[config.mk]
export PLATFORM = ihp-sg13g2
export DESIGN_NAME = calc_sequencer
export DESIGN_NICKNAME = d
export VERILOG_FILES = /design/src/rtl/calc_sequencer.sv
export SDC_FILE = /design/constraint.sdc
export NUM_CORES = 1
export LEC_CHECK = 0
export BUFFER_PORTS_ARGS = -buffer_cell sg13g2_buf_4
export CAP_MARGIN = 30
export CORE_MARGIN = 20
export CORE_UTILIZATION = 26
export DETAILED_ROUTE_END_ITERATION = 8
export PLACE_DENSITY = 0.5
export SLEW_MARGIN = 0
export SYNTH_ARGS = -nofsm -noshare
export SYNTH_HDL_FRONTEND = slang
export SYNTH_SLANG_ARGS = --single-unit
[constraint.sdc]
create_clock -name clk -period 1.7 [get_ports clk]
set_clock_uncertainty 0.15 [all_clocks]
set_input_delay 0.255 -clock clk [delete_from_list [all_inputs] [get_ports clk]]
set_output_delay 0.255 -clock clk [all_outputs]
set_load 0.02 [all_outputs]
[src/rtl/calc_sequencer.sv]
// calc_sequencer: control block for the 4-bit switch calculator.
//   Synchronizes and debounces the operand buttons and operation keys,
//   captures operands from the active-low switch bank, issues operations
//   to the ALU over a start/done handshake, and latches the result.
// Ports:
//   clk, rst           clock, synchronous active-high reset
//   in_number[3:0]     operand switches, active-low
//   key[1:0]           load buttons, active-low (1: A, 0: B)
//   arif[3:0]          operation keys, active-low (4'b1111 = none)
//   alu_done           one-cycle completion pulse, alu_result valid with it
//   alu_result[10:0]   ALU result
//   reg_a, reg_b       operands to the ALU
//   alu_op, alu_start  operation code and one-cycle issue pulse
//   ind                last entered operand
//   result             latched ALU result
//   disp_sel           0 = show ind, 1 = show result
//   led[2:0]           active-low {error, B valid, A valid}
//   err                sticky timeout flag

// Single-bit debouncer: q follows d only after d has differed from q
// for DB_CYCLES consecutive cycles. Resets to the released level (1).
module cdb_debounce #(
  parameter int DB_CYCLES = 50000
) (
  input  logic clk,
  input  logic rst,
  input  logic d,
  output logic q
);
  localparam int CW = $clog2(DB_CYCLES + 1);
  logic [CW-1:0] cnt;

  always_ff @(posedge clk) begin
    if (rst) begin
      q   <= 1'b1;
      cnt <= '0;
    end else if (d != q) begin
      if (cnt == CW'(DB_CYCLES - 1)) begin
        q   <= d;
        cnt <= '0;
      end else begin
        cnt <= cnt + 1'b1;
      end
    end else begin
      cnt <= '0;
    end
  end
endmodule

module calc_sequencer #(
  parameter int DB_CYCLES = 50000,
  parameter int TIMEOUT   = 1024
) (
  input  logic        clk,
  input  logic        rst,
  input  logic [3:0]  in_number,
  input  logic [1:0]  key,
  input  logic [3:0]  arif,
  input  logic        alu_done,
  input  logic [10:0] alu_result,
  output logic [3:0]  reg_a,
  output logic [3:0]  reg_b,
  output logic [1:0]  alu_op,
  output logic        alu_start,
  output logic [3:0]  ind,
  output logic [10:0] result,
  output logic        disp_sel,
  output logic [2:0]  led,
  output logic        err
);
  localparam int NUM_BTN = 6;  // {key[1:0], arif[3:0]}
  localparam int TW      = $clog2(TIMEOUT);

  typedef enum logic [1:0] {ENTRY, ISSUE, WAIT, SHOW} state_t;

  // 2-FF synchronizers; buttons reset to released
  logic [3:0]         num_s1, num_s2;
  logic [NUM_BTN-1:0] btn_s1, btn_s2;

  always_ff @(posedge clk) begin
    if (rst) begin
      num_s1 <= '1;
      num_s2 <= '1;
      btn_s1 <= '1;
      btn_s2 <= '1;
    end else begin
      num_s1 <= in_number;
      num_s2 <= num_s1;
      btn_s1 <= {key, arif};
      btn_s2 <= btn_s1;
    end
  end

  // per-bit debouncers
  logic [NUM_BTN-1:0] btn_db, btn_db_q;

  for (genvar i = 0; i < NUM_BTN; i++) begin : g_db
    cdb_debounce #(.DB_CYCLES(DB_CYCLES)) u_db (
      .clk (clk),
      .rst (rst),
      .d   (btn_s2[i]),
      .q   (btn_db[i])
    );
  end

  always_ff @(posedge clk) begin
    if (rst) btn_db_q <= '1;
    else     btn_db_q <= btn_db;
  end

  // event detection on debounced levels
  logic [3:0] num;
  logic       load_a, load_b, load_ev;
  logic       op_hit, op_ev;
  logic [1:0] op_code;

  assign num    = ~num_s2;
  assign load_a = btn_db_q[5] & ~btn_db[5];
  assign load_b = btn_db_q[4] & ~btn_db[4];
  assign load_ev = load_a | load_b;

  always_comb begin
    op_hit  = 1'b0;
    op_code = 2'd0;
    case (btn_db[3:0])
      4'b1110: begin op_hit = 1'b1; op_code = 2'd0; end
      4'b1101: begin op_hit = 1'b1; op_code = 2'd1; end
      4'b1011: begin op_hit = 1'b1; op_code = 2'd2; end
      4'b0111: begin op_hit = 1'b1; op_code = 2'd3; end
      default: ;
    endcase
  end

  // only a transition out of "no key" counts, so a held or multi-key
  // pattern cannot fire again until everything is released
  assign op_ev = (btn_db_q[3:0] == 4'b1111) && op_hit;

  // state and datapath registers
  state_t        state, state_d;
  logic          va, vb, va_d, vb_d;
  logic [3:0]    a_d, b_d, ind_d;
  logic [10:0]   res_d;
  logic [1:0]    op_d;
  logic          disp_d, err_d, start_d;
  logic [TW-1:0] tcnt, tcnt_d;

  always_ff @(posedge clk) begin
    if (rst) state <= ENTRY;
    else     state <= state_d;
  end

  always_comb begin
    state_d = state;
    a_d     = reg_a;
    b_d     = reg_b;
    ind_d   = ind;
    va_d    = va;
    vb_d    = vb;
    res_d   = result;
    op_d    = alu_op;
    disp_d  = disp_sel;
    err_d   = err;
    tcnt_d  = tcnt;

    // loads are only taken while not busy; a load always wins over an op
    if (load_ev && (state == ENTRY || state == SHOW)) begin
      if (load_a) begin a_d = num; va_d = 1'b1; end
      if (load_b) begin b_d = num; vb_d = 1'b1; end
      ind_d   = num;
      disp_d  = 1'b0;
      state_d = ENTRY;
    end

    case (state)
      ENTRY: if (!load_ev && op_ev && va && vb) begin
        state_d = ISSUE;
        op_d    = op_code;
      end
      ISSUE: begin
        state_d = WAIT;
        tcnt_d  = '0;
      end
      WAIT: begin
        // tcnt holds completed WAIT cycles; done on the final cycle wins
        if (alu_done) begin
          res_d   = alu_result;
          disp_d  = 1'b1;
          err_d   = 1'b0;
          state_d = SHOW;
        end else if (tcnt == TW'(TIMEOUT - 1)) begin
          err_d   = 1'b1;
          state_d = ENTRY;
        end else begin
          tcnt_d = tcnt + 1'b1;
        end
      end
      SHOW: if (!load_ev && op_ev) begin
        state_d = ISSUE;
        op_d    = op_code;
      end
      default: state_d = ENTRY;
    endcase

    start_d = (state_d == ISSUE);
  end

  always_ff @(posedge clk) begin
    if (rst) begin
      reg_a     <= '0;
      reg_b     <= '0;
      ind       <= '0;
      va        <= 1'b0;
      vb        <= 1'b0;
      result    <= '0;
      alu_op    <= '0;
      disp_sel  <= 1'b0;
      err       <= 1'b0;
      alu_start <= 1'b0;
      led       <= 3'b111;
      tcnt      <= '0;
    end else begin
      reg_a     <= a_d;
      reg_b     <= b_d;
      ind       <= ind_d;
      va        <= va_d;
      vb        <= vb_d;
      result    <= res_d;
      alu_op    <= op_d;
      disp_sel  <= disp_d;
      err       <= err_d;
      alu_start <= start_d;
      led       <= {~err_d, ~vb_d, ~va_d};
      tcnt      <= tcnt_d;
    end
  end
endmodule

---- Yosys cells after proc, flatten, opt, wreduce, memory -nomap -nowiden ----
Index checks and enable logic that the tools add are counted.
cells by class
  add/sub/neg operators ................... 7
  eq/ne operators ......................... 26
  muxes and demuxes ....................... 24
  bitwise gates (word level) .............. 15
  reductions and logical operators ........ 28
operator list
  kind                                                                      count
  16-bit by 1-bit adder with 16-bit output (second input constant)          6
  16-bit equality test (second input constant)                              6
  10-bit 2-to-1 mux                                                         2
  10-bit one-hot mux with 2 select lines                                    1
  2-bit AND reduction                                                       9
  3-bit OR reduction                                                        6
  4-bit equality test (second input constant)                               4
  2-bit 2-to-1 mux                                                          7
  1-bit 2-to-1 mux                                                          11
  1-bit inverter                                                            11
  10-bit by 1-bit adder with 10-bit output (second input constant)          1
  10-bit equality test (second input constant)                              1
  2-bit one-hot mux with 4 select lines                                     1
  1-bit inequality test                                                     6
  2-bit one-hot mux with 3 select lines                                     1
  3-bit AND reduction                                                       2
  1-bit logical AND                                                         5
  2-bit by 1-bit equality test with 1-bit output (second input constant)    2
  2-bit equality test (second input constant)                               2
  4-bit by 3-bit equality test with 1-bit output (second input constant)    1
  2-bit by 1-bit inequality test with 1-bit output (second input constant)  2
  2-bit inequality test (second input constant)                             2
  4-bit inverter                                                            1
  2-bit one-hot mux with 2 select lines                                     1
  other kinds (7)                                                           9
storage, ports and cells
  flip-flop bits (word level) ............. 173
  input bits .............................. 24

---- Longest topological paths before layout ----
Gate-level depths: netlist (run 1).
  depth after elaboration ................. 10
  gate-level depth with buffers ........... 9

---- By module ----
From an unflattened synthesis (run 1), not the netlist that was laid out.
second synthesis, totals
  cell total of the unflattened synthesis .. 842
  area, all modules ....................... 15,032.2 um^2
by module, submodules not included
  module          times used  cells an instance  area an instance (um^2)  seq. area each (um^2)
  cdb_debounce    6           91                 1,580.3                  832.8
  calc_sequencer  1           296                5,550.2                  3,478.2

---- Least setup slack after synthesis (run 1) ----
Ideal clock, no wire load.
  path type ............................... register -> register
  start ................................... reg g_db[1].u_db.cnt[0]
  end ..................................... reg g_db[1].u_db.cnt[15]
  arrival ................................. 1.150 ns
  required time ........................... 1.430 ns
  slack ................................... 0.279 ns
  cell stages (with the launch flop) ...... 7
  buffers on the path ..................... 0
  clock period less this slack ............ 1.421 ns
  cell sequence ........................... dfrbpq_1 > nand4_1 > nor4_2 > and4_2 > nand3_1 > xor2_1 > nor2_2
on the way
  cells in the longest elaborated chain, start to end .. 2
RTL lines
  item                                                                                              line  text
  start: declaration                                                                                31    logic [CW-1:0] cnt;
  start signal: assignment                                                                          42    cnt <= cnt + 1'b1;
  parallel branches: the longest is 2 deep, another holds 16-bit by 1-bit adder with 16-bit output  n/a
Several ways; the timed one is not identified.
A chain may end at the register's enable or synchronous reset.

==> results.md, run 1 <==
* Status: finished, violations left
* Failing checks: fanout limit
* H-tree depth at 5
* Critical path cell sequence: dlygate4sd3_1 -> buf_4 -> nor4_2 -> nand2b_1 -> a221oi_1 -> nand2_1 -> mux2_1
* DPL Wire Length at 15300 um
* Internal power at 8.330 mW
* Vias in the first global route at 5860
* Pwr Density at 532.2 mW/mm^2
* CP Launch Point: alu_done
* Worst-case clock buffer depth at 3
* Leakage at 2321 nW
* Critical R2R Capture: alu_op[1]$_SDFFE_PP0P_
* Final Total Pwr at 9.770 mW
* Clk slew on worst S/H paths at 0.03 ns
* Worst-margin pin slew at 0.3348 ns
* Switching power at 1.438 mW
* Layout Utilization at 0.3392
* Syn avg cell area at 18.09 um^2
* Synth Register Bits at 173
* WS Path Type: input port to register
* Clock share of power at 0.426
* Placed Cells at 1022
* FF-to-FF setup slack at 0.23 ns
* WL per Instance at 18.99 um
* Layout Cell Area excl Fill at 0.01836 mm^2
* Reg-to-reg startpoint: tcnt[3]$_SDFFE_PP0P_
* Net Sw Frac at 0.1472
* IO buf count at 54
* DR DRC count at 0
* Fmax at 0.6781 GHz
* Worst setup path endpoint: alu_op[1]$_SDFFE_PP0P_
* Die ar. at 0.07556 mm^2
* Setup crit start kind: input port
* Final Hold Fails at 0
* Row count at 61
* WP depth at 7
* Router iterations before antenna repair at 4
* CP peak stage delay at 0.37 ns
* Dpl ws at 0.2477 ns
* Slowest cell on the critical path: dlygate4sd3_1
* Final setup vio count at 0
* WL Metal4 at 147 um
* Slew margin rel. at 0.8665
* Initial antenna violation count at 0
* Post-layout min period at 1.475 ns
* Hold Slack at 0.1301 ns
* Crit path buf inv count at 2
* Metal4 usage at 0
* Sink Count at 173
* Tcrit/Tclk final at 0.8674
* Delay-heaviest family, CP: simple AND/OR/NAND/NOR gates
* Cells after synthesis at 793
* Post-placement cell area at 0.01641 mm^2
* Die H at 274.9 um
* Final Instance Count excl. Fillers at 1107
* Final worst setup slack at 0.2254 ns
* Pins Over Slew Limit at 0
* Latest clock arrival within the worst-skew pair at 0.38 ns
* Library cells used by synthesis at 29
* Nature of the critical path endpoint: register
* Mapped cell area at 0.01434 mm^2
* Share of layout cells above drive strength 1 at 0.1057
* Core box area at 0.05412 mm^2
* Starting Density at 0.2650
* Post-CTS Setup Inserts at 0
* Max Cap Viol at 0
* Global-route wire length before repair at 34880 um
* Seq pwr share at 0.558
* Most frequent cells in the layout: dfrbpq_1 (173), tiehi (173), nor2_1 (133)
* DR iter-0 viols at 191
* CTS tree: built
* Comb pwr share at 0.016
* I/O pins at 55
* Max-fanout violation count at 1
* Setup TNS Final at 0 ns
* Vias/cell at 4.939
* Post_cts resized at 0
* Arrival time worst endpoint at 1.58 ns
* ANT nets after route at 0
* Cells on worst reg2reg path at 6
* Most Used Layer, Global Route: Metal2
* Max VDD drop at 16.21 mV
* Routability congestion estimate at 0.4788
* Root Buffer: buf_8
* Pin count of the biggest net entering global routing at 17
* Grt Metal3 use at 0.06233
* Synth warn at 1
* Hold Startpoint: btn_s1[1]$_SDFF_PP1_
* Metal3 WL at 9015 um
* Grt ovf at 0
* Vias at 5468
* Critical Path RT at 1.81 ns
* Well Taps at 0
* Num CTS Buffers at 49
* Layout Nets at 1120
* Sequential area share after synthesis at 0.5908
* Metal2 GRT Util at 0.09434
* Gr usage total at 0.03835
* Synth-to-Final Area Change at 27.98%
* Number of hold buffers added after CTS at 23
* Hold Crit Class: register to register
* Diodes inserted at 0
* Die X at 274.9 um
* DRT Metal2 WL at 11860 um
* RSZ-0062 raised after global routing: false
* Total Wirelength at 21020 um
* Crit-path max FO at 5
power by group through the flow:
stage,Combinational (mW),Clock (mW),Sequential [mW]
after detailed placement,0.126,0,5.50
after floorplan,0.0771,0,5.50
after global placement,0.127,0,5.50
after CTS,0.160,4.27,5.45
final,0.161,4.16,5.45
after global routing,0.186,4.47,5.45
worst min path at each step:
stage | endpoint | slack, ns | cells after the start
finish | btn_s2[1]$_SDFF_PP1_ | 0.13 | 1
global route | btn_s2[3]$_SDFF_PP1_ | 0.14 | 1
CTS | btn_s2[3]$_SDFF_PP1_ | 0.13 | 1
detailed placement | num_s2[3]$_SDFF_PP1_ | 0.12 | 1
global placement | num_s2[2]$_SDFF_PP1_ | 0.12 | 1
floorplan | btn_s2[0]$_SDFF_PP1_ | 0.12 | 1
layer usage:
metal   vias to the layer above  part of all wire
Metal5                        -                 0
Metal4                        0            0.0070
Metal3                       22              0.43
Metal2                     2255              0.56
Metal1                     3191                 -
area by class of cell:
cell class / count / area, um^2
clock buffers: 49 / 1504
flip-flops and latches: 173 / 8475
fillers: 3509 / 35760
inverters: 21 / 114.3
tie cells: 173 / 1256
clock inverters: 13 / 70.76
repair buffers: 120 / 1495
multi-input cells: 558 / 5443
cell families after synthesis:
| kind of cell | after synthesis | share of synthesized area |
|---|---|---|
| mux | 7 | 0.008854 |
| simple gates | 398 | 0.2362 |
| flops | 173 | 0.5908 |
| xor+xnor | 96 | 0.09714 |
| compound gates | 57 | 0.03731 |
| buf+inv | 61 | 0.02922 |
| other cells | 1 | 0.0005059 |
worst reg2reg max path: stages, from the launching register on:
cell and delay [ns]:
dfrbpq_1 0.21, nand2_1 0.11, nor4_2 0.26, nand2b_1 0.12, a221oi_1 0.18, nand2_1 0.16
mux2_1 0.16
cell usage after synthesis:
| cell type | number | area share |
|---|---|---|
| nand4_1 | 21 | 0.016 |
| buf_2 | 8 | 0.0051 |
| a21o_1 | 2 | 0.0018 |
| buf_1 | 32 | 0.016 |
| o21ai_1 | 20 | 0.013 |
| inv_1 | 21 | 0.0080 |
| tiehi | 1 | 0.00051 |
| nand2_1 | 97 | 0.049 |
| a21oi_1 | 31 | 0.020 |
| a221oi_1 | 1 | 0.0010 |
| nand2b_1 | 9 | 0.0057 |
| dfrbpq_1 | 173 | 0.59 |
| mux2_1 | 7 | 0.0089 |
| nor4_2 | 3 | 0.0046 |
| or4_1 | 1 | 0.0010 |
| nor2b_1 | 12 | 0.0076 |
| xor2_1 | 60 | 0.061 |
| nand3_1 | 29 | 0.018 |
| nor2_2 | 4 | 0.0030 |
| or2_1 | 30 | 0.019 |
| and4_2 | 2 | 0.0023 |
| xnor2_1 | 36 | 0.036 |
| nor3_1 | 22 | 0.014 |
| nor2_1 | 133 | 0.067 |
| nor4_1 | 12 | 0.0091 |
| and2_1 | 9 | 0.0057 |
| a22oi_1 | 3 | 0.0023 |
| and4_1 | 10 | 0.010 |
| and3_1 | 4 | 0.0035 |
state kept, by name (all words and copies together) (netlist names), 2 cells and up:
signal / count
led: 3
tcnt: 10
ind: 4
g_db.u_db.q: 6
result: 11
num_s2: 4
reg_b: 4
btn_s1: 6
btn_s2: 6
alu_op: 2
btn_db_q: 6
reg_a: 4
g_db.u_db.cnt: 96
state: 2
num_s1: 4
Power figures use the tool's default switching activity.
==> run 2, diff against run 1 <==
--- a/config.mk
+++ b/config.mk
@@ -10,7 +10,7 @@
 export CORE_MARGIN = 20
 export CORE_UTILIZATION = 26
 export DETAILED_ROUTE_END_ITERATION = 8
-export PLACE_DENSITY = 0.5
+export PLACE_DENSITY = 0.52
 export SLEW_MARGIN = 0
 export SYNTH_ARGS = -nofsm -noshare
 export SYNTH_HDL_FRONTEND = slang
==> constraint.sdc (replaced) <==
create_clock -name clk -period 1.2 [get_ports clk]
set_clock_uncertainty 0.15 [all_clocks]
set_input_delay 0.18 -clock clk [delete_from_list [all_inputs] [get_ports clk]]
set_output_delay 0.18 -clock clk [all_outputs]
set_load 0.02 [all_outputs]
==> run 2 against run 1 <==
The flow finishes with violations (fanout limit, setup timing). Register-to-register slack got worse by 0.33 ns. Critical path type is now register to register. Die area unchanged. Design area up 10%. Combinational power increased by 60%. Largest cell class unchanged.
==> results.md, run 2 (synthesized netlist as in run 1, its figures left out) <==
* Net Sw Frac at 0.1460
* Router iterations before antenna repair at 4
* Leakage at 2225 nW
* Synth-to-Final Area Change at 40.82%
* WS Path Type: register to register
* Max-fanout violation count at 1
* Routability congestion estimate at 0.4919
* Die H at 274.9 um
* Vias/cell at 4.759
* Hold Path Stages at 3
* Clk slew on worst S/H paths at 0.03 ns
* Nature of the critical path endpoint: register
* Placed Cells at 1164
* Post-layout min period at 1.306 ns
* Final worst setup slack at -0.1062 ns
* Arrival time worst endpoint at 1.40 ns
* Core box area at 0.05412 mm^2
* Hold Startpoint: rst
* Latest clock arrival within the worst-skew pair at 0.37 ns
* Worst-case clock buffer depth at 3
* Share of layout cells above drive strength 1 at 0.1995
* Fmax at 0.7656 GHz
* RSZ-0062 raised after global routing: true
* DPL Wire Length at 16430 um
* Setup TNS Final at -1.313 ns
* Final setup vio count at 28
* Global-route wire length before repair at 37180 um
* Critical Path RT at 1.30 ns
* Comb pwr share at 0.019
* CTS tree: built
* Grt ovf at 0
* Max VDD drop at 6.919 mV
* Sink Count at 173
* Setup crit start kind: register
* H-tree depth at 5
* Layout Cell Area excl Fill at 0.02020 mm^2
* Status: finished, violations left
* Total Wirelength at 22900 um
* Final Instance Count excl. Fillers at 1273
* Final Hold Fails at 0
* Pwr Density at 686.6 mW/mm^2
* Diodes inserted at 0
* Pins Over Slew Limit at 0
* Most frequent cells in the layout: tiehi (173), buf_1 (159), dfrbpq_1 (149)
* Reg-to-reg startpoint: tcnt[2]$_SDFFE_PP0P_
* Crit-path max FO at 3
* Critical R2R Capture: alu_op[1]$_SDFFE_PP0P_
* Failing checks: fanout limit, setup timing
* Die X at 274.9 um
* Initial antenna violation count at 0
* Starting Density at 0.2650
* Root Buffer: buf_8
* Dpl ws at -0.1432 ns
* Vias in the first global route at 6315
* Hold Crit Class: input port to register
* Slew margin rel. at 0.9053
* DR iter-0 viols at 163
* Num CTS Buffers at 49
* WL per Instance at 17.99 um
* Hold Crit Endpoint: g_db[0].u_db.q$_SDFFE_PP1P_
* DR DRC count at 0
* ANT nets after route at 0
* Clock share of power at 0.424
* # fillers at 3451
* Worst-margin pin slew at 0.2373 ns
* Max Cap Viol at 0
* Row count at 61
* Internal power at 11.84 mW
* Tcrit/Tclk final at 1.088
* FF-to-FF setup slack at -0.11 ns
* Post-placement cell area at 0.01761 mm^2
* Layout Nets at 1284
* Gr usage total at 0.04021
* IO buf count at 54
* Well Taps at 0
* Max reg flops at 96
* Die ar. at 0.07556 mm^2
* Vias at 6058
* I/O pins at 55
* Largest regs: g_db.u_db.cnt (96), result (11), tcnt (10)
* Switching power at 2.025 mW
* Largest Register: g_db.u_db.cnt
* Hold Slack at 0.01534 ns
* Seq pwr share at 0.557
* Most common cell after layout, fill and taps aside: tiehi
* Pin count of the biggest net entering global routing at 17
* Cells on worst reg2reg path at 6
[run 2: cell count changes in the layout (fill, tap and decap cells not counted), sizes merged]
cell	previous run	this run
buf	146	314
dlygate4sd3	23	21
[run 2: how the worst max path moves through the flow]
stage,from,end,slack [ns],cells after the start
2_1_floorplan,g_db[1].u_db.cnt[2]$_SDFF_PP0_,g_db[1].u_db.cnt[15]$_SDFF_PP0_,-0.13,6
3_3_place_gp,g_db[3].u_db.q$_SDFFE_PP1P_,alu_op[1]$_SDFFE_PP0P_,-0.09,7
3_5_place_dp,g_db[3].u_db.q$_SDFFE_PP1P_,alu_op[1]$_SDFFE_PP0P_,-0.14,7
4_1_cts,tcnt[2]$_SDFFE_PP0P_,alu_op[1]$_SDFFE_PP0P_,-0.11,6
5_1_grt,tcnt[2]$_SDFFE_PP0P_,alu_op[1]$_SDFFE_PP0P_,-0.18,6
6_report,tcnt[2]$_SDFFE_PP0P_,alu_op[1]$_SDFFE_PP0P_,-0.11,6
[run 2: worst max-delay path, stage by stage (launching register included)]
cell and delay (ns):
dfrbpq_1 0.18, nand3_1 0.14, nor4_2 0.15, nand2b_1 0.10, a221oi_1 0.19, nand2_2 0.12, mux2_1 0.15
[run 2: what timing repair did]
item                                    CTS  global route
hold endpoints to repair                 21             0
hold buffers                             21             0
endpoints found under the setup margin   63           111
resized for setup                        17            85
pin swaps                                24            52
setup buffers                            13            21
[run 2: area by class of cell]
class	instances	area [um^2]	area share
flip-flops and latches	173	8519	0.4217
multi-input cells	558	5744	0.2844
repair buffers	284	2977	0.1474
clock buffers	51	1519	0.07518
tie cells	173	1256	0.06216
inverters	21	114.3	0.005659
clock inverters	13	70.76	0.003503
[run 2: metal layers]
layer,part of all wire,GRT usage,wire (um)
Metal5,0,0,0
Metal4,0.0093,0,214
Metal3,0.41,0.06411,9454
Metal2,0.58,0.1005,13230
[run 2: metrics by stage]
step	power [mW]	util
after floorplan	7.899	-
after global placement	7.983	0.3253
after detailed placement	7.984	0.3253
after CTS	13.98	0.3640
after global routing	14.30	0.3732
final	13.87	0.3732
[run 2: power by group through the flow]
stage | clock (mW) | sequential, mW | combinational [mW]
2_1_floorplan | 0 | 7.79 | 0.109
3_3_place_gp | 0 | 7.79 | 0.192
3_5_place_dp | 0 | 7.79 | 0.192
4_1_cts | 6.02 | 7.73 | 0.237
5_1_grt | 6.28 | 7.73 | 0.293
6_report | 5.88 | 7.73 | 0.258
